[src/rtl/word_align_pkg.sv]
// Definitions shared by the word aligner and dealigner: the default word
// width and the three-state handshake FSM encoding.
package word_align_pkg;

   localparam int WIDTH_DEFAULT = 8;

   typedef enum logic [1:0] {
      IDLE  = 2'd0,
      SHIFT = 2'd1,
      DONE  = 2'd2
   } state_e;

endpackage

[src/rtl/word_dealigner.sv]
// Restores a left-aligned word by shifting it right one bit per cycle.
// A sticky flag records whether any 1-bit fell off the LSB.
//
// state | meaning
// IDLE  | ready for a new word; outputs hold the last result
// SHIFT | one right shift per cycle until the counter reaches 1
// DONE  | restored word valid, held until out_ready
module word_dealigner
   import word_align_pkg::*;
#(
   parameter int WIDTH = WIDTH_DEFAULT,
   parameter int SW    = $clog2(WIDTH)
) (
   input  logic             clk,
   input  logic             reset,
   input  logic             in_valid,
   output logic             in_ready,
   input  logic [WIDTH-1:0] in_word,
   input  logic [SW-1:0]    in_shift,
   output logic             out_valid,
   input  logic             out_ready,
   output logic [WIDTH-1:0] out_word,
   output logic             out_lost
);

   // Shift counts past WIDTH only exist for non-power-of-2 widths; WIDTH
   // then still fits in SW bits, so the counter can hold the saturated value.
   localparam logic [SW:0] WIDTH_SAT = (SW+1)'(WIDTH);

   state_e           state_q, state_d;
   logic [WIDTH-1:0] data_q,  data_d;
   logic [SW-1:0]    cnt_q,   cnt_d;
   logic             lost_q,  lost_d;

   always_comb begin
      state_d = state_q;
      data_d  = data_q;
      cnt_d   = cnt_q;
      lost_d  = lost_q;
      unique case (state_q)
         IDLE: begin
            if (in_valid) begin
               data_d = in_word;
               lost_d = 1'b0;
               if ({1'b0, in_shift} >= WIDTH_SAT) begin
                  cnt_d = WIDTH_SAT[SW-1:0];
               end else begin
                  cnt_d = in_shift;
               end
               state_d = (in_shift == '0) ? DONE : SHIFT;
            end
         end
         SHIFT: begin
            data_d = {1'b0, data_q[WIDTH-1:1]};
            lost_d = lost_q | data_q[0];
            cnt_d  = cnt_q - SW'(1);
            if (cnt_q == SW'(1)) begin
               state_d = DONE;
            end
         end
         DONE: begin
            if (out_ready) begin
               state_d = IDLE;
            end
         end
         default: state_d = IDLE;
      endcase
   end

   always_ff @(posedge clk or posedge reset) begin
      if (reset) begin
         state_q <= IDLE;
         data_q  <= '0;
         cnt_q   <= '0;
         lost_q  <= 1'b0;
      end else begin
         state_q <= state_d;
         data_q  <= data_d;
         cnt_q   <= cnt_d;
         lost_q  <= lost_d;
      end
   end

   assign in_ready  = (state_q == IDLE);
   assign out_valid = (state_q == DONE);
   assign out_word  = data_q;
   assign out_lost  = lost_q;

endmodule

[config.mk]
export PLATFORM = ihp-sg13g2
export DESIGN_NAME = word_dealigner
export DESIGN_NICKNAME = d
export VERILOG_FILES = /design/src/rtl/word_align_pkg.sv /design/src/rtl/word_dealigner.sv
export SDC_FILE = /design/constraint.sdc
export NUM_CORES = 1
export LEC_CHECK = 0
export ABC_AREA = 1
export BUFFER_PORTS_ARGS = -buffer_cell sg13g2_buf_4
export CORE_AREA = 18 18 81 84
export CTS_BUF_LIST = sg13g2_buf_4
export CTS_CLUSTER_SIZE = 7
export DETAILED_ROUTE_END_ITERATION = 10
export DIE_AREA = 0 0 99 102
export GPL_TIMING_DRIVEN = 0
export SYNTH_ARGS = -nofsm -noshare
export SYNTH_HDL_FRONTEND = slang
export SYNTH_SLANG_ARGS = --single-unit
[constraint.sdc]
create_clock -name clk -period 0.8 [get_ports clk]
set_input_delay 0.24 -clock clk [delete_from_list [all_inputs] [get_ports clk]]
set_output_delay 0.24 -clock clk [all_outputs]
set_load 0.03 [all_outputs]
==> results of run 1 <==
[state kept, by name, summed over array words and instances, names as in the netlist]
signal,cells
out_lost,1
state_q,2
out_word,8
cnt_q,3
[how the worst max path moves through the flow]
stage,from,depth (start not counted),slack (ps),endpoint
finish,state_q[1],3,-40,out_valid
global route,state_q[1],3,-90,out_valid
CTS,state_q[1],3,-50,out_valid
detailed placement,in_valid,8,-370,state_q[1]
global placement,in_valid,6,-110,state_q[1]
floorplan,state_q[1],3,60,out_word[7]
[final cells by class]
type / instances / area [µm²] / share of cell area, %
flip-flops and latches: 14 / 693 / 34.1
repair buffers: 44 / 626 / 30.8
multi-input cells: 63 / 559 / 27.5
inverters: 10 / 61.7 / 3.04
plain buffers: 2 / 47.2 / 2.32
clock buffers: 3 / 43.5 / 2.14
[layer usage]
| metal | vias up | wire [µm] | GRT usage [%] |
|---|---|---|---|
| Metal5 | - | 0 | 0 |
| Metal4 | 0 | 39 | 0 |
| Metal2 | 316 | 1680 | 11.4 |
| Metal1 | 402 | - | - |
| Metal3 | 8 | 1260 | 6.61 |
[power groups by stage]
stage	clock network [µW]	registers, µW	logic, µW
2_1_floorplan	0	1760	692
3_3_place_gp	0	1600	1370
3_5_place_dp	0	1610	1440
4_1_cts	291	1620	1830
5_1_grt	323	1670	2160
6_report	283	1640	1980
[stage by stage]
stage / hold slack, ps / util (%)
floorplan: 283 / -
global placement: 279 / 41.8
detailed placement: 279 / 42.9
CTS: 234 / 49.4
global route: 249 / 50.6
finish: 241 / 50.6
[critical path, cell delays in order (launching register included)]
cell      delay, ps
dfrbpq_2        220
inv_4            40
nor2_2           70
buf_8            90
[cell families (layout without fill, tap and decap cells)]
| group | count (synthesis) | in the layout | share of synthesized area, % |
|---|---|---|---|
| AO/OA/AOI/OAI | 24 | 24 | 16.6 |
| buffers and inverters | 13 | 59 | 7.75 |
| flip-flops | 14 | 14 | 52.3 |
| AND/OR/NAND/NOR | 39 | 39 | 23.4 |
[Yosys cell counts]
cell | instances | area share [%]
nand2_1 | 15 | 8.3
nand2_2 | 2 | 1.7
inv_4 | 1 | 0.83
nor2_1 | 13 | 7.2
buf_2 | 2 | 1.4
o21ai_1 | 12 | 8.3
a21oi_1 | 12 | 8.3
nor3_1 | 1 | 0.69
nand2b_1 | 2 | 1.4
buf_8 | 1 | 1.8
nor2b_1 | 1 | 0.69
dfrbpq_1 | 14 | 52
inv_1 | 9 | 3.7
nand3_1 | 5 | 3.5
[cells in the final DEF, fill, tap and decap left out, drive strengths merged]
master / n
dfrbpq: 14
nand3: 5
buf: 49
inv: 10
o21ai: 12
nand2b: 2
a21oi: 12
nor2: 13
nor3: 1
nor2b: 1
nand2: 17
[repair_timing]
| item | in CTS | in global routing |
|---|---|---|
| endpoints found under the setup margin | 16 | 18 |
| gates resized for setup | 20 | 15 |
| setup buffers | 14 | 4 |
| pin swaps | 5 | 9 |
==> results.cfg, run 1 <==
[status]
status = finished, violations left
violations = negative setup slack

[clock_network]
clk_latency_ps = 180
clk_pin_slew_worst_paths_ps = 50
cts_hold_buf = 0
clockRootBuffer = buf_4
tritoncts = done
clockBufferDepth = 2
htreeDepth = 1
cts.sinks = 14
cts_buffers = 3

[sta]
fin_ws_ps = -42.3
slew_headroom_pct = 90.6
drv_fanout = 0
worst_slew_pin_slew_ps = 235
rsz0062_at_grt = yes
min_period_ps = 842
fin_tns_setup_ps = -50.3
setup_viol = 2
hold_viol_final = 0
skew_ps = 1.62
timing.final.crit_share_pct = 105
fmax_mhz = 1190
drv_slew = 0

[pwr]
p_sw_uw = 1290
p_total_uw = 3900
clkPwrFrac_pct = 7.2
power.internal_uw = 2610
leakagePower_uw = 0.143
ir_drop_uv = 17500
swShare_pct = 33.0
power_density_nw_per_um2 = 1920
seqPwrFrac_pct = 42.0
pwr-share-comb_pct = 50.7

[yosys]
netlist_area_um2 = 1310
synth.ff_latch_count = 14
postSynthAreaPerCell_um2 = 14.6
ys_seq_area_share_pct = 52.3
syn_inst = 90
yosysUniqueCellTypes = 14
synth_nets = 105
yosys_warnings = 1

[worst_setup_path]
r2r_start = state_q[1]
reg2reg_to = out_word[0]
crit_arrival_ps = 600
cp-start-kind = flop
critPathRequiredTime_ps = 560
ff2ff_path_depth = 7
crit_type = reg2out
reg2reg_slack_ps = 20
critPathMaxFanout = 4
cp-end-kind = output pin

[worst_hold_path]
min_path_type = in2reg
hold_start = in_word[7]
hold-path-cell-count = 3
hold_end = out_word[7]

[die]
die_x_um = 99
die_h_um = 102
num_io_pins = 26
rows = 17
taps = 0
initial_utilization_pct = 32.7
coreArea_um2 = 4010
dieArea_um2 = 10100

[global_routing]
grt_max_degree = 9
grt_pass1_wl_mm = 4.78
grt_overflow = 0
antenna_found_initial = 0
grt.total_usage_pct = 4.39
grt_pass1_vias = 757

[placed_design]
post_dp_cell_area_um2 = 1720
hpwl_mm = 2.30
place.gp.congestion = 0.469
place_inst = 121
port_buffers = 25
dp_slack_ps = -370

[final_layout]
fin_cells = 136
drive_gt1_share_pct = 39.7
nFillCells = 227
finalNetCount = 153
finalInstanceArea_um2 = 2030
area_growth_pct = 54.8
antenna-diode-count = 0

[drt]
via_per_inst = 5.34
first_iter_violations = 27
wl_per_cell_um = 21.9
wl_mm = 2.98
drc = 0
drtAntennaViolNets = 0
vias = 726
dr.pass1.iters = 4

[run]
cap_violations = 0
Note: power is estimated with default switching activity, not from simulation.
==> run 2: changes to the inputs <==
==> constraint.sdc (replaced) <==
create_clock -name clk -period 1 [get_ports clk]
set_input_delay 0.05 -clock clk [delete_from_list [all_inputs] [get_ports clk]]
set_output_delay 0.05 -clock clk [all_outputs]
set_load 0.03 [all_outputs]
==> run 2 against run 1 <==
The flow now finishes without violations. Clock power down 20%. Register-to-register slack better by 80 ps. Total power down 31%. Sequential cell count unchanged. First-iteration DRC count down 44%. Final area down 12%. Critical path type is now reg2reg. Largest cell class unchanged.
==> results.cfg, run 2 (synthesis results as in run 1) <==
[sta]
slew_headroom_pct = 90.9
skew_ps = 0.727
min_period_ps = 901
worst_slew_pin_slew_ps = 229
drv_fanout = 0
hold_viol_final = 0
timing.final.crit_share_pct = 90.1
fmax_mhz = 1110
setup_viol = 0
rsz0062_at_grt = no
drv_slew = 0

[worst_setup_path]
crit_arrival_ps = 960
cp-start-kind = flop
ff2ff_path_depth = 8
critPathRequiredTime_ps = 1060
cp-end-kind = flop
critPathMaxFanout = 8
crit_type = reg2reg

[final_layout]
final_common_cell = buf_4
finalNetCount = 141
fin_cells = 124
final_cell_mix = buf_4, nand2_1, nor2_1, dfrbpq_1
multi_input_area_um2 = 524
ff_latch_area_um2 = 688
largest_reg_flops = 8
antenna-diode-count = 0
nFillCells = 245
finalInstanceArea_um2 = 1790
drive_gt1_share_pct = 31.5
area_growth_pct = 36.2

[drt]
wl_per_cell_um = 22.5
dr.pass1.iters = 4
vias = 658
drtAntennaViolNets = 0
drc = 0
wl_mm = 2.79
via_per_inst = 5.31
first_iter_violations = 15

[clock_network]
htreeDepth = 1
clockBufferDepth = 2
clockRootBuffer = buf_4
cts.sinks = 14
clk_pin_slew_worst_paths_ps = 50
tritoncts = done
cts_buffers = 3
clk_latency_ps = 170

[global_routing]
grt.total_usage_pct = 4.15
antenna_found_initial = 0
grt_pass1_vias = 716
grt_max_degree = 9
grt_pass1_wl_mm = 4.53
grt_overflow = 0

[status]
status = finished clean

[die]
taps = 0
coreArea_um2 = 4010
dieArea_um2 = 10100
die_x_um = 99
num_io_pins = 26
rows = 17
initial_utilization_pct = 32.7
die_h_um = 102

[worst_hold_path]
hold-path-cell-count = 3
min_path_type = in2reg

[pwr]
p_sw_uw = 915
seqPwrFrac_pct = 47.6
ir_drop_uv = 13800
power_density_nw_per_um2 = 1510
clkPwrFrac_pct = 8.4
pwr-share-comb_pct = 44.0
swShare_pct = 34.0
leakagePower_uw = 0.152
power.internal_uw = 1780

[placed_design]
place_inst = 121
post_dp_cell_area_um2 = 1720
port_buffers = 25
place.gp.congestion = 0.469
hpwl_mm = 2.30

[run]
cap_violations = 0
-- run 2: worst paths after layout --
| kind | start | to | slack, ps |
|---|---|---|---|
| max reg2reg | state_q[1] | state_q[1] | 100 |
| min reg2reg | out_lost | out_lost | 290 |
| min in group asynchronous | reset | out_word[5] | 300 |
| min | in_word[7] | out_word[7] | 50 |
| max | state_q[1] | state_q[1] | 100 |
| max in group asynchronous | reset | cnt_q[0] | 640 |
-- run 2: what timing repair did --
action                     4_1_cts  5_1_grt
hold buffers                     0        0
setup buffers                    0        0
gates resized for setup          2        6
setup endpoints to repair        8       10
-- run 2: cell type report --
cell class | instances | share of cell area, %
timing repair buffer | 31 | 24.1
clock buffer | 3 | 2.44
buffer | 3 | 2.34
multi-input combinational | 63 | 29.3
sequential | 14 | 38.5
inverter | 10 | 3.35
-- run 2: per-stage QoR --
stage | setup WS, ps | hold WS (ps) | utilization [%] | total power, µW | setup TNS [ps]
finish | 98.6 | 48.9 | 44.6 | 2690 | 0
global route | 6.02 | 46.0 | 44.6 | 2880 | 0
CTS | 1.39 | 46.0 | 44.0 | 2680 | 0
detailed placement | -105 | 235 | 42.9 | 2440 | -758
global placement | 173 | 226 | 41.8 | 2370 | 0
floorplan | 262 | 153 | - | 1960 | 0
-- run 2: metal layers --
metal | routed length [µm] | vias to the layer above | global-route usage [%]
Metal5 | 0 | - | 0
Metal4 | 23 | 0 | 0
Metal3 | 1160 | 8 | 6.28
Metal2 | 1610 | 276 | 10.8
Metal1 | - | 374 | -
-- run 2: worst max-delay path: stages, from the launching register on --
cell and delay (ps):
dfrbpq_2 210, inv_4 30, nand2_2 60, buf_4 110, nand2_2 60, buf_8 80
buf_4 110, nand3_1 90, nand2_1 40
-- run 2: power by group through the flow --
stage | clock network (µW) | registers [µW] | logic (µW)
after CTS | 233 | 1280 | 1170
after detailed placement | 0 | 1290 | 1150
after global placement | 0 | 1280 | 1090
after floorplan | 0 | 1410 | 554
after global routing | 259 | 1310 | 1320
final | 225 | 1280 | 1190
